$ cat config.mk
export PLATFORM = asap7
export DESIGN_NAME = id1000500a_mem_loader_flat
export DESIGN_NICKNAME = d
export VERILOG_FILES = /design/src/rtl/id1000500a_mem_loader_if.sv /design/src/rtl/id1000500a_mem_loader.sv /design/src/flat_wrapper.sv
export SDC_FILE = /design/constraint.sdc
export NUM_CORES = 1
export LEC_CHECK = 0
export BUFFER_PORTS_ARGS = -buffer_cell BUFx2_ASAP7_75t_R
export CORE_ASPECT_RATIO = 0.8
export CORE_MARGIN = 3
export CORE_UTILIZATION = 45
export CORNER = WC
export CTS_CLUSTER_SIZE = 14
export DETAILED_ROUTE_END_ITERATION = 12
export GPL_TIMING_DRIVEN = 0
export PLACE_DENSITY = 0.76
export SLEW_MARGIN = 0
export SYNTH_ARGS = -nofsm -noshare
export SYNTH_HDL_FRONTEND = slang
export SYNTH_SLANG_ARGS = --single-unit
$ cat constraint.sdc
# times in ps, capacitances in fF
create_clock -name clk -period 1360 [get_ports clk]
set_input_delay 340 -clock clk [delete_from_list [all_inputs] [get_ports clk]]
set_output_delay 340 -clock clk [all_outputs]
set_load 5 [all_outputs]
$ cat src/rtl/id1000500a_mem_loader_if.sv
// id1000500a_mem_loader_if: stream input and memX/memY write ports of the operand loader
interface id1000500a_mem_loader_if #(
   parameter int DATA_WIDTH = 8,
   parameter int ADDR_WIDTH = 5
);
   logic [DATA_WIDTH-1:0] s_data;
   logic                  s_valid;
   logic                  s_ready;
   logic [DATA_WIDTH-1:0] memX_data;
   logic [ADDR_WIDTH-1:0] memX_addr;
   logic                  writeX;
   logic [DATA_WIDTH-1:0] memY_data;
   logic [ADDR_WIDTH-1:0] memY_addr;
   logic                  writeY;
   modport master (
      output s_data, s_valid,
      input  s_ready, memX_data, memX_addr, writeX, memY_data, memY_addr, writeY
   );
   modport slave (
      input  s_data, s_valid,
      output s_ready, memX_data, memX_addr, writeX, memY_data, memY_addr, writeY
   );
endinterface

$ cat src/rtl/id1000500a_mem_loader.sv
// id1000500a_mem_loader: fills memX then memY from a byte stream; ID1000500A_LOADER_AUTOSTART_EN enables start_out
module id1000500a_mem_loader #(
   parameter int DATA_WIDTH = 8,
   parameter int ADDR_WIDTH = 5
) (
   input  logic                    clk,
   input  logic                    rst,
   input  logic [2*ADDR_WIDTH-1:0] config_in,
   input  logic                    load_req,
   id1000500a_mem_loader_if.slave  bus,
   output logic                    busy_out,
   output logic                    done_out,
   output logic                    err_out,
   output logic                    start_out
);
`ifdef ID1000500A_LOADER_AUTOSTART_EN
   localparam logic AUTOSTART = 1'b1;
`else
   localparam logic AUTOSTART = 1'b0;
`endif
   typedef enum logic [1:0] {IDLE, LOAD_X, LOAD_Y, DONE} state_t;
   state_t                state_q, state_d;
   logic [ADDR_WIDTH-1:0] cnt_q, cnt_d, size_x_q, size_x_d, size_y_q, size_y_d;
   logic [ADDR_WIDTH-1:0] x_addr_q, x_addr_d, y_addr_q, y_addr_d, cfg_x, cfg_y;
   logic [DATA_WIDTH-1:0] x_data_q, x_data_d, y_data_q, y_data_d;
   logic                  write_x_q, write_x_d, write_y_q, write_y_d, s_ready_q, s_ready_d;
   logic                  busy_q, busy_d, done_q, done_d, err_q, err_d, start_q, start_d;
   logic                  accept, last;
   assign cfg_x  = config_in[ADDR_WIDTH-1:0];
   assign cfg_y  = config_in[2*ADDR_WIDTH-1:ADDR_WIDTH];
   assign accept = s_ready_q & bus.s_valid;
   assign last   = cnt_q == ((state_q == LOAD_X ? size_x_q : size_y_q) - ADDR_WIDTH'(1));
   // next-state, write port and status decode; outputs are derived from the next state so they are registered
   always_comb begin
      state_d   = state_q;
      cnt_d     = cnt_q;
      size_x_d  = size_x_q;
      size_y_d  = size_y_q;
      err_d     = err_q;
      x_addr_d  = x_addr_q;
      x_data_d  = x_data_q;
      y_addr_d  = y_addr_q;
      y_data_d  = y_data_q;
      write_x_d = 1'b0;
      write_y_d = 1'b0;
      case (state_q)
         IDLE: if (load_req) begin
            size_x_d = cfg_x;
            size_y_d = cfg_y;
            cnt_d    = '0;
            err_d    = (cfg_x == '0) || (cfg_y == '0);
            state_d  = err_d ? DONE : LOAD_X;
         end
         LOAD_X: if (accept) begin
            write_x_d = 1'b1;
            x_addr_d  = cnt_q;
            x_data_d  = bus.s_data;
            cnt_d     = last ? '0 : cnt_q + ADDR_WIDTH'(1);
            state_d   = last ? LOAD_Y : LOAD_X;
         end
         LOAD_Y: if (accept) begin
            write_y_d = 1'b1;
            y_addr_d  = cnt_q;
            y_data_d  = bus.s_data;
            cnt_d     = last ? '0 : cnt_q + ADDR_WIDTH'(1);
            state_d   = last ? DONE : LOAD_Y;
         end
         default: state_d = IDLE;
      endcase
      s_ready_d = (state_d == LOAD_X) || (state_d == LOAD_Y);
      busy_d    = state_d != IDLE;
      done_d    = state_d == DONE;
      start_d   = AUTOSTART && done_d && !err_d;
   end
   // state and output registers; reset aborts any load and silences every output
   always_ff @(posedge clk or posedge rst) begin
      if (rst) begin
         state_q   <= IDLE;
         cnt_q     <= '0;
         size_x_q  <= '0;
         size_y_q  <= '0;
         err_q     <= 1'b0;
         x_addr_q  <= '0;
         x_data_q  <= '0;
         y_addr_q  <= '0;
         y_data_q  <= '0;
         write_x_q <= 1'b0;
         write_y_q <= 1'b0;
         s_ready_q <= 1'b0;
         busy_q    <= 1'b0;
         done_q    <= 1'b0;
         start_q   <= 1'b0;
      end else begin
         state_q   <= state_d;
         cnt_q     <= cnt_d;
         size_x_q  <= size_x_d;
         size_y_q  <= size_y_d;
         err_q     <= err_d;
         x_addr_q  <= x_addr_d;
         x_data_q  <= x_data_d;
         y_addr_q  <= y_addr_d;
         y_data_q  <= y_data_d;
         write_x_q <= write_x_d;
         write_y_q <= write_y_d;
         s_ready_q <= s_ready_d;
         busy_q    <= busy_d;
         done_q    <= done_d;
         start_q   <= start_d;
      end
   end
   assign bus.s_ready   = s_ready_q;
   assign bus.memX_data = x_data_q;
   assign bus.memX_addr = x_addr_q;
   assign bus.writeX    = write_x_q;
   assign bus.memY_data = y_data_q;
   assign bus.memY_addr = y_addr_q;
   assign bus.writeY    = write_y_q;
   assign busy_out      = busy_q;
   assign done_out      = done_q;
   assign err_out       = err_q;
   assign start_out     = start_q;
endmodule

$ cat src/flat_wrapper.sv
// flat-port wrapper written by rule: the top's interface ports become plain ports
module id1000500a_mem_loader_flat 
#(
   parameter int DATA_WIDTH = 8,
   parameter int ADDR_WIDTH = 5
)
  (clk, rst, config_in, load_req, busy_out, done_out, err_out, start_out, bus_s_data, bus_s_valid, bus_s_ready, bus_memX_data, bus_memX_addr, bus_writeX, bus_memY_data, bus_memY_addr, bus_writeY);
  id1000500a_mem_loader_if #(.DATA_WIDTH(DATA_WIDTH), .ADDR_WIDTH(ADDR_WIDTH)) bus_i ();
  input  logic clk;
  input  logic rst;
  input  logic [2*ADDR_WIDTH-1:0] config_in;
  input  logic load_req;
  output logic busy_out;
  output logic done_out;
  output logic err_out;
  output logic start_out;
  input wire logic [$bits(bus_i.s_data)-1:0] bus_s_data;
  input wire logic [$bits(bus_i.s_valid)-1:0] bus_s_valid;
  output wire logic [$bits(bus_i.s_ready)-1:0] bus_s_ready;
  output wire logic [$bits(bus_i.memX_data)-1:0] bus_memX_data;
  output wire logic [$bits(bus_i.memX_addr)-1:0] bus_memX_addr;
  output wire logic [$bits(bus_i.writeX)-1:0] bus_writeX;
  output wire logic [$bits(bus_i.memY_data)-1:0] bus_memY_data;
  output wire logic [$bits(bus_i.memY_addr)-1:0] bus_memY_addr;
  output wire logic [$bits(bus_i.writeY)-1:0] bus_writeY;
  assign bus_i.s_data = bus_s_data;
  assign bus_i.s_valid = bus_s_valid;
  assign bus_s_ready = bus_i.s_ready;
  assign bus_memX_data = bus_i.memX_data;
  assign bus_memX_addr = bus_i.memX_addr;
  assign bus_writeX = bus_i.writeX;
  assign bus_memY_data = bus_i.memY_data;
  assign bus_memY_addr = bus_i.memY_addr;
  assign bus_writeY = bus_i.writeY;
  id1000500a_mem_loader #(.DATA_WIDTH(DATA_WIDTH), .ADDR_WIDTH(ADDR_WIDTH)) u_core (.clk(clk), .rst(rst), .config_in(config_in), .load_req(load_req), .bus(bus_i), .busy_out(busy_out), .done_out(done_out), .err_out(err_out), .start_out(start_out));
endmodule
==> results of run 1 <==
-- state kept, by name, summed over array words and instances (netlist names) --
register,cells
u_core.bus.memX_data,8
u_core.bus.memY_data,8
u_core.bus.memX_addr,5
u_core.bus.memY_addr,5
u_core.cnt_q,5
u_core.size_x_q,5
u_core.size_y_q,5
u_core.state_q,2
u_core.bus.s_ready,1
u_core.bus.writeX,1
u_core.bus.writeY,1
u_core.busy_out,1
u_core.done_out,1
u_core.err_out,1
-- power by group through the flow --
stage / Combinational [mW] / Clock (mW) / Sequential [mW]
floorplan: 0.0784 / 0 / 0.0602
global placement: 0.0954 / 0 / 0.0614
detailed placement: 0.0969 / 0 / 0.0614
CTS: 0.0972 / 0.0150 / 0.0604
global route: 0.102 / 0.0161 / 0.0614
finish: 0.0967 / 0.0148 / 0.0604
-- cell usage after synthesis --
cell / instances / share of area
AND2x2: 4 / 0.0093
AND3x1: 4 / 0.0093
AND4x1: 5 / 0.014
AND5x1: 9 / 0.028
AO211x2: 2 / 0.012
AO21x1: 8 / 0.019
AO221x1: 2 / 0.0077
AO32x1: 1 / 0.0031
AOI21x1: 1 / 0.0031
AOI221x1: 1 / 0.0054
AOI22x1: 2 / 0.0077
BUFx2: 12 / 0.023
BUFx3: 2 / 0.0046
BUFx6f: 3 / 0.012
DFFASRHQNx1: 49 / 0.49
INVx1: 46 / 0.053
INVx2: 4 / 0.0062
NAND2x1: 20 / 0.046
NOR3x1: 1 / 0.0042
OA211x2: 4 / 0.012
OA21x2: 40 / 0.11
OAI21x1: 6 / 0.019
OR2x2: 19 / 0.044
OR3x1: 10 / 0.023
OR4x1: 7 / 0.019
OR5x1: 3 / 0.0093
TIEHIx1: 1 / 0.0012
TIELOx1: 1 / 0.0012
XOR2x1: 1 / 0.0046
-- cell families (layout without fill, tap and decap cells) --
logic type / Yosys count / after routing / share of synthesized area
DFF: 49 / 49 / 0.492
other: 2 / 50 / 0.00232
buffers and inverters: 67 / 130 / 0.0988
AOI/OAI and AO/OA: 67 / 67 / 0.197
xor gates and xnor gates: 1 / 1 / 0.00463
and+or+nand+nor: 82 / 82 / 0.206
-- layer usage --
layer / GRT usage / up-vias / part of all wire
M4: 0.0137 / 50 / 0.099
M3: 0.0807 / 190 / 0.44
M7: 0 / - / 0
M2: 0.0971 / 1478 / 0.38
M6: 0 / 0 / 0
M5: 0.0242 / 0 / 0.086
M1: - / 1061 / -
-- worst paths after layout --
path	to	depth (start not counted)	start
max reg2reg	u_core.bus.s_ready	9	u_core.state_q[0]
min	u_core.err_out	1	u_core.err_out
max	u_core.bus.memY_addr[2]	9	bus_s_valid
min reg2reg	u_core.err_out	1	u_core.err_out
max in group asynchronous	u_core.bus.memY_addr[2]	4	rst
min in group asynchronous	u_core.done_out	2	rst
-- layout make-up --
cell class	count	area share
multi-input cells	150	0.331
tie cells	50	0.0470
repair buffers	55	0.0931
clock buffers	7	0.0110
well taps	58	0.0364
inverters	50	0.0486
flip-flops and latches	49	0.399
plain buffers	17	0.0320
clock inverters	1	0.00188
-- worst max-delay path, stage by stage --
cell and delay (ps):
BUFx2 19, AND2x2 27, INVx1 23, OR3x1 48, BUFx2 47, INVx1 24
BUFx2 58, BUFx2 65, OA21x2 43
-- placed cells by master, fill, tap and decap left out, drive strengths merged, types with 5 or more instances in the layout --
master,synthesis,routed
OR4,7,7
OA21,40,40
AND5,9,9
DFFASRHQN,49,49
TIEHI,1,49
AND4,5,5
AO21,8,8
BUF,17,79
INV,50,51
OAI21,6,6
NAND2,20,20
OR3,10,10
OR2,19,19
-- per-stage QoR --
step | std cells | setup slack (ps) | power [mW] | util
6_report | 437 | 717 | 0.172 | 0.582
5_1_grt | 437 | 706 | 0.179 | 0.582
4_1_cts | 437 | 717 | 0.173 | 0.582
3_5_place_dp | 429 | 623 | 0.158 | 0.575
3_3_place_gp | 427 | 628 | 0.157 | 0.569
2_1_floorplan | 316 | 690 | 0.139 | -
==> run summary, run 1 <==
Max FO, Critical Path = 10
# IOs = 55
number of synthesized register bits = 49
placer congestion estimate = 0.558
FMAX = 1.56 GHz
CTS tree = built
Setup violations, final = 0
worst hold path class = reg -> reg
Slew HR = 0.662
syn_area_per_cell = 0.141 µm²
area occupied by multi-input gates = 15.4 µm²
clock transition at the registers of the reported paths = 67 ps
Power per Cell Area = 3700 mW/mm²
number of global-route vias before repair = 2526
post-CTS sizing = 0
register area = 18.6 µm²
peak supply drop = 1270 µV
area growth from synthesis to layout = 23.1%
M4 WL post-DR = 84 µm
dpl hpwl = 678 µm
skew final = 10.3 ps
share of post-route cells with drive strength above 1 = 0.406
leakage = 452 nW
CTS Sinks = 49
first-pass GRT wire length = 1300 µm
Worst EP required = 1416 ps
Int Pwr = 98.7 µW
Worst Path Arrival = 699 ps
die width = 16.2 µm
full die area = 231 µm²
period utilisation layout = 0.473
Design Area, Final = 46.5 µm²
placed cell area = 45.9 µm²
RSZ-0062 raised after global routing = false
M2 wire length = 318 µm
switching power = 72.7 µW
grt ovf = 0
clock share of power = 0.086
post-route ant nets = 0
H-tree depth = 2
Mapped Area = 37.8 µm²
routed vias/inst = 6.36
Seq pwr share = 0.352
switching part of the total = 0.423
TNS Setup = 0 ps
initial core utilization = 0.473
pin count of the biggest net entering global routing = 21
hold_buf cts = 0
Post-CTS Repair Setup Buffers = 0
final wirelength = 845 µm
routed wl M3 = 368 µm
post-synth cell types = 29
Worst-Margin Slew = 108 ps
worst skew pair latency = 86 ps
Syn Inst Count = 268
CTS Buf Count = 5
Core Footprint = 79.9 µm²
NumNets Final = 400
crit end category = flop
WHS = 81.8 ps
final hold viol count = 0
status = complete, no violations
register area share after synthesis = 0.492
Yosys warnings = 1
Die Ht = 14.2 µm
I/O Buffers = 53
Startpoint Class = input pin
max_cap viols = 0
clock tree root buffer cell = BUFx2
Comb pwr share = 0.562
drt drc = 0
r2r setup slk = 742 ps
Crit Path Class = in -> reg
WL per Instance = 1.93 µm
Tot GR Track Use = 0.0440
ant diodes = 0
CTS Buffer Depth = 2
DRT Pass-1 Iters = 2
post-layout min period = 643 ps
cell row count = 29
DRT iter0 DRCs = 33
max-slew violations = 0
via count = 2779
# fillers = 438
Note: power is estimated with default switching activity, not from simulation.
==> run 2, diff against run 1 <==
Settings changed: ABC_AREA set to 1.
Clock period 1360 ps to 650 ps, I/O delays scaled along.
==> run 2 against run 1 <==
  * Critical path depth up 5
  * Setup slack worse by 650 ps
  * Synthesized cell count up 5.2%
  * Cell area up 4.4%
  * Die area up 2.7%
  * Flip-flop and latch count unchanged
  * Register-to-register slack worse by 670 ps
  * Sequential power up 92%
  * Critical endpoint is now u_core.busy_out
  * Largest cell class unchanged
==> run summary, run 2 <==
routed vias/inst = 5.95 (was 6.36)
Die Ht = 14.4 µm (was 14.2 µm)
CTS Sinks = 49 (unchanged)
FF-to-FF End = u_core.busy_out (was u_core.bus.s_ready)
critical path cell sequence = BUFx12f -> INVx8 -> NAND2x2 -> INVx5 -> NAND2x2 -> AND2x4 -> NOR3x2 -> NAND2x1 -> AOI21x1 -> INVx1 -> NOR2x1 -> AOI21x1 -> NOR2x1 -> NAND2x1 (was BUFx2 -> AND2x2 -> INVx1 -> OR3x1 -> BUFx2 -> INVx1 -> BUFx2 -> BUFx2 -> OA21x2)
Startpoint Class = flop (was input pin)
Final Core Density = 0.575 (was 0.582)
worst skew pair latency = 84 ps (was 86 ps)
# fillers = 442 (was 438)
Crit. Startpoint = u_core.state_q[0] (was bus_s_valid)
delay-heaviest family, CP = simple AND/OR/NAND/NOR gates (was buffers and inverters)
DRT Pass-1 Iters = 4 (was 2)
leakage = 456 nW (was 452 nW)
die width = 16.5 µm (was 16.2 µm)
Yosys top cell by area = DFFASRHQNx1 (unchanged)
area occupied by multi-input gates = 17.0 µm² (was 15.4 µm²)
Area contributors post-synth = DFFASRHQNx1 (47%), AO21x1 (9.1%), NOR2x1 (7.3%) (was DFFASRHQNx1 (49%), OA21x2 (11%), INVx1 (5.3%))
Worst Path Arrival = 637 ps (was 699 ps)
Post-CTS Repair Setup Buffers = 0 (unchanged)
register area = 18.6 µm² (unchanged)
via count = 2694 (was 2779)
Crit Path Class = reg -> reg (was in -> reg)
non-filler cells, final = 453 (was 437)
Yosys warnings = 1 (unchanged)
Place WS = 82.1 ps (was 623 ps)
number of synthesized register bits = 49 (unchanged)
Worst-Margin Slew = 102 ps (was 108 ps)
CTS Buffer Depth = 2 (unchanged)
syn_area_per_cell = 0.140 µm² (was 0.141 µm²)
most common cell after layout, fill and taps aside = BUFx2 (unchanged)
period utilisation layout = 0.891
r2r setup slk = 71 ps (was 742 ps)
final worst slack = 70.8 ps (was 717 ps)
Worst path depth = 14 (was 9)
share of post-route cells with drive strength above 1 = 0.254 (was 0.406)
top cells by count, synth = INVx1 (51), DFFASRHQNx1 (49), AO21x1 (41) (was DFFASRHQNx1 (49), INVx1 (46), OA21x2 (40))
I/O Buffers = 53 (unchanged)
final wirelength = 814 µm (was 845 µm)
CTS tree = built (unchanged)
max incr delay on CP = 112 ps (was 65 ps)
CP endpoint = u_core.busy_out (was u_core.bus.memY_addr[2])
Tot GR Track Use = 0.0416 (was 0.0440)
Worst EP required = 707 ps (was 1416 ps)
Reg2Reg Depth = 14 (was 9)
placed cell area = 47.7 µm² (was 45.9 µm²)
Core Footprint = 84.4 µm² (was 79.9 µm²)
placer congestion estimate = 0.541 (was 0.558)
ant diodes = 0 (unchanged)
Primary FF master, synth = DFFASRHQNx1 (unchanged)
Synth top area share = 0.470 (was 0.492)
Mapped Area = 39.5 µm² (was 37.8 µm²)
post-layout min period = 579 ps
crit end category = flop (unchanged)
post-route ant nets = 0 (unchanged)
ys async rst share = 1.00 (unchanged)
full die area = 237 µm² (was 231 µm²)
clock transition at the registers of the reported paths = 68 ps (was 67 ps)
pin count of the biggest net entering global routing = 21 (unchanged)
grt ovf = 0 (unchanged)
final hold viol count = 0 (unchanged)
area growth from synthesis to layout = 23.0% (was 23.1%)
TNS Setup = 0 ps (unchanged)
Max FO, Critical Path = 8 (was 10)
dpl hpwl = 679 µm (was 678 µm)
hold_buf cts = 0 (unchanged)
WL per Instance = 1.80 µm (was 1.93 µm)
peak supply drop = 2560 µV (was 1270 µV)
# IOs = 55 (unchanged)
CP bufs+invs = 4 (was 6)
max-slew violations = 0 (unchanged)
placed cells = 445 (was 429)
NumNets Final = 414 (was 400)
Setup violations, final = 0 (unchanged)
clock tree root buffer cell = BUFx2 (unchanged)
Power per Cell Area = 7730 mW/mm² (was 3700 mW/mm²)
DRT iter0 DRCs = 33 (unchanged)
post-CTS sizing = 0 (unchanged)
Design Area, Final = 48.6 µm² (was 46.5 µm²)
CTS Buf Count = 5 (unchanged)
worst hold path class = in -> async (was reg -> reg)
drt drc = 0 (unchanged)
skew final = 8.96 ps (was 10.3 ps)
most frequent cells in the layout = BUFx2 (69), INVx1 (50), DFFASRHQNx1 (49), TIEHIx1 (49), AO21x1 (41) (was BUFx2 (72), DFFASRHQNx1 (49), TIEHIx1 (49), INVx1 (45), OA21x2 (40))
r2r startpoint = u_core.state_q[0] (unchanged)
post-synth cell types = 29 (unchanged)
FMAX = 1.73 GHz
register area share after synthesis = 0.470 (was 0.492)
Syn Inst Count = 282 (was 268)
status = complete, no violations (unchanged)
initial core utilization = 0.468 (was 0.473)
CP max-delay cell = DFFASRHQNx1 (was BUFx2)
cell row count = 30 (was 29)
most frequent cell after synthesis = INVx1 (was DFFASRHQNx1)
Slew HR = 0.683 (was 0.662)
total power = 375 µW (was 172 µW)
RSZ-0062 raised after global routing = false (unchanged)
number of global-route vias before repair = 2502 (was 2526)
WHS = 81.1 ps (was 81.8 ps)
first-pass GRT wire length = 1280 µm (was 1300 µm)
H-tree depth = 2 (unchanged)
max_cap viols = 0 (unchanged)
run 2: cell count changes in the layout (fill, tap and decap cells not counted), sizes merged, moves of 7 or more:
cell and delta:
OAI21 +9, AND3 +12, AOI21 +7, OR4 -7
AND5 -9, OR2 -19, AO21 +33, NOR2 +33
OA21 -40, OR3 -9, NAND3 +7
run 2: cell type report:
class / instances / share of cell area
Tap cell: 60 / 0.0360
Multi-Input combinational cell: 163 / 0.350
Inverter: 55 / 0.0544
Timing Repair Buffer: 55 / 0.0898
Clock buffer: 7 / 0.0153
Buffer: 13 / 0.0249
Clock inverter: 1 / 0.00210
Sequential cell: 49 / 0.383
Tie cell: 50 / 0.0450
run 2: logic make-up after synthesis:
group | count (synthesis) | share of synthesized area
compound gates | 69 | 0.177
xor+xnor | 5 | 0.0203
buf+inv | 68 | 0.0971
flops | 49 | 0.470
other cells | 2 | 0.00222
simple gates | 89 | 0.233
run 2: where the power goes:
| part | switching (mW) | leakage [nW] | internal, mW | total (mW) |
|---|---|---|---|---|
| Sequential | 0.0157 | 120 | 0.0999 | 0.116 |
| Clock | 0.0225 | 14.0 | 0.0163 | 0.0387 |
| Combinational | 0.136 | 323 | 0.0845 | 0.221 |
| Total | 0.174 | 456 | 0.201 | 0.375 |
run 2: routing by layer:
layer	track usage	routed length [µm]	vias up
M7	0	0	-
M6	0	0	0
M5	0.0190	57	0
M4	0.0192	91	39
M3	0.0798	390	146
M2	0.0859	274	1461
M1	-	-	1048
run 2: how the worst min path moves through the flow:
stage                                  startpoint                      end  slack, ps  depth (start not counted)
after floorplan                   u_core.cnt_q[1]          u_core.cnt_q[1]        107                          2
after global placement    u_core.bus.memX_data[0]  u_core.bus.memX_data[0]        102                          2
after detailed placement  u_core.bus.memX_data[0]  u_core.bus.memX_data[0]        102                          2
after CTS                                     rst  u_core.bus.memX_data[2]         79                          2
after global routing                          rst  u_core.bus.memY_data[3]         75                          2
final                                         rst  u_core.bus.memX_data[2]         81                          2
==> run 3, diff against run 2 <==
Settings changed: CORE_UTILIZATION 45 to 40, MAX_ROUTING_LAYER set to M5, PLACE_DENSITY 0.76 to 0.7.
==> run 3 against run 2 <==
  * Via count is 2.1% higher
  * Clock skew is 3.5 ps lower
  * Global-route usage up 0.97 points
  * Sequential share of layout area shrank 0.11 points
  * Critical endpoint unchanged
==> run summary, run 3 (same netlist as run 2, synthesis figures left out) <==
dpl hpwl = 703 µm (was 679 µm)
post-CTS sizing = 0 (unchanged)
hold_buf cts = 0 (unchanged)
FMAX = 1.77 GHz (was 1.73 GHz)
peak supply drop = 2590 µV (was 2560 µV)
period utilisation layout = 0.871 (was 0.891)
leakage = 457 nW (was 456 nW)
area occupied by multi-input gates = 17.0 µm² (unchanged)
RSZ-0062 raised after global routing = false (unchanged)
via count = 2750 (was 2694)
Max FO, Critical Path = 8 (unchanged)
register area = 18.6 µm² (unchanged)
Crit Path Class = reg -> reg (unchanged)
max_cap viols = 0 (unchanged)
ant diodes = 0 (unchanged)
CTS Sinks = 49 (unchanged)
Worst Path Arrival = 626 ps (was 637 ps)
Design Area, Final = 48.7 µm² (was 48.6 µm²)
area growth from synthesis to layout = 23.3% (was 23.0%)
post-route ant nets = 0 (unchanged)
worst skew pair latency = 84 ps (about the same)
non-filler cells, final = 457 (was 453)
Setup violations, final = 0 (unchanged)
Post-CTS Repair Setup Buffers = 0 (unchanged)
post-layout min period = 566 ps (was 579 ps)
most common cell after layout, fill and taps aside = BUFx2 (unchanged)
number of global-route vias before repair = 2592 (was 2502)
placed cells = 449 (was 445)
routed vias/inst = 6.02 (was 5.95)
WL per Instance = 1.86 µm (was 1.80 µm)
DRT Pass-1 Iters = 4 (unchanged)
# IOs = 55 (unchanged)
WHS = 87.2 ps (was 81.1 ps)
H-tree depth = 2 (unchanged)
Worst EP required = 710 ps (was 707 ps)
CTS Buffer Depth = 2 (unchanged)
initial core utilization = 0.413 (was 0.468)
TNS Setup = 0 ps (unchanged)
pin count of the biggest net entering global routing = 22 (was 21)
Slew HR = 0.684 (was 0.683)
status = complete, no violations (unchanged)
Startpoint Class = flop (unchanged)
worst hold path class = in -> async (unchanged)
final hold viol count = 0 (unchanged)
CTS tree = built (unchanged)
die width = 17.1 µm (was 16.5 µm)
Die Ht = 14.9 µm (was 14.4 µm)
r2r startpoint = u_core.state_q[0] (unchanged)
placer congestion estimate = 0.579 (was 0.541)
Final Core Density = 0.509 (was 0.575)
drt drc = 0 (unchanged)
placed cell area = 47.9 µm² (was 47.7 µm²)
DRT iter0 DRCs = 44 (was 33)
grt ovf = 0 (unchanged)
max-slew violations = 0 (unchanged)
Core Footprint = 95.6 µm² (was 84.4 µm²)
share of post-route cells with drive strength above 1 = 0.254 (unchanged)
Tot GR Track Use = 0.0514 (was 0.0416)
max incr delay on CP = 104 ps (was 112 ps)
Reg2Reg Depth = 14 (unchanged)
FF-to-FF End = u_core.busy_out (unchanged)
crit end category = flop (unchanged)
cell row count = 32 (was 30)
final wirelength = 848 µm (was 814 µm)
r2r setup slk = 84 ps (was 71 ps)
CP max-delay cell = DFFASRHQNx1 (unchanged)
# fillers = 511 (was 442)
skew final = 5.46 ps (was 8.96 ps)
clock tree root buffer cell = BUFx4 (was BUFx2)
Worst-Margin Slew = 101 ps (was 102 ps)
CTS Buf Count = 5 (unchanged)
full die area = 255 µm² (was 237 µm²)
first-pass GRT wire length = 1320 µm (was 1280 µm)
NumNets Final = 414 (unchanged)
clock transition at the registers of the reported paths = 42 ps (was 68 ps)
I/O Buffers = 53 (unchanged)
most frequent cells in the layout = BUFx2 (64), INVx1 (50), DFFASRHQNx1 (49), TIEHIx1 (49), AO21x1 (41) (was BUFx2 (69), INVx1 (50), DFFASRHQNx1 (49), TIEHIx1 (49), AO21x1 (41))
critical path cell sequence = BUFx12f -> INVx8 -> NAND2x2 -> INVx5 -> NAND2x2 -> AND2x4 -> NOR3x2 -> NAND2x1 -> AOI21x1 -> INVx1 -> NOR2x1 -> AOI21x1 -> NOR2x1 -> NAND2x1 (unchanged)
Power per Cell Area = 7720 mW/mm² (was 7730 mW/mm²)
-- run 3: metal layers --
| metal | wire [µm] | vias up | GRT usage |
|---|---|---|---|
| M1 | - | 1049 | - |
| M6 | 0 | 0 | - |
| M7 | 0 | - | - |
| M3 | 400 | 149 | 0.0788 |
| M5 | 49 | 0 | 0.0160 |
| M4 | 83 | 40 | 0.0161 |
| M2 | 314 | 1512 | 0.0813 |
-- run 3: area by class of cell --
class                           count  share of cell area
Tap cell                           64              0.0383
Timing Repair Buffer               55              0.0901
Tie cell                           50              0.0449
Clock buffer                        6              0.0141
Inverter                           55              0.0542
Sequential cell                    49               0.381
Buffer                             13              0.0249
Multi-Input combinational cell    163               0.349
Clock inverter                      2             0.00329
-- run 3: worst max path at each step --
stage                      startpoint              end  slack (ps)  cells after the start
global placement          bus_s_valid  u_core.cnt_q[4]          89                     10
detailed placement        bus_s_valid  u_core.cnt_q[2]          82                     10
CTS                 u_core.state_q[0]  u_core.busy_out          82                     14
finish              u_core.state_q[0]  u_core.busy_out          84                     14
floorplan           u_core.state_q[0]  u_core.busy_out         128                     14
global route        u_core.state_q[0]  u_core.busy_out          57                     14
-- run 3: worst max-delay path: cells and delay by family, from the launching register on --
kind / cells / cell delay [ps]
simple gates: 8 / 264
buf+inv: 4 / 105
flops: 1 / 104
compound gates: 2 / 63
-- run 3: report_power, final --
group	leakage (nW)	internal (mW)	switching, mW
sequential	120	0.0999	0.0157
clock	14.0	0.0161	0.0229
combinational	323	0.0846	0.136
total	457	0.201	0.175
-- run 3: metrics by stage --
step	setup WS, ps	power, mW
floorplan	128	0.302
global placement	88.8	0.338
detailed placement	82.3	0.341
CTS	81.9	0.379
global route	57.2	0.392
finish	83.8	0.376
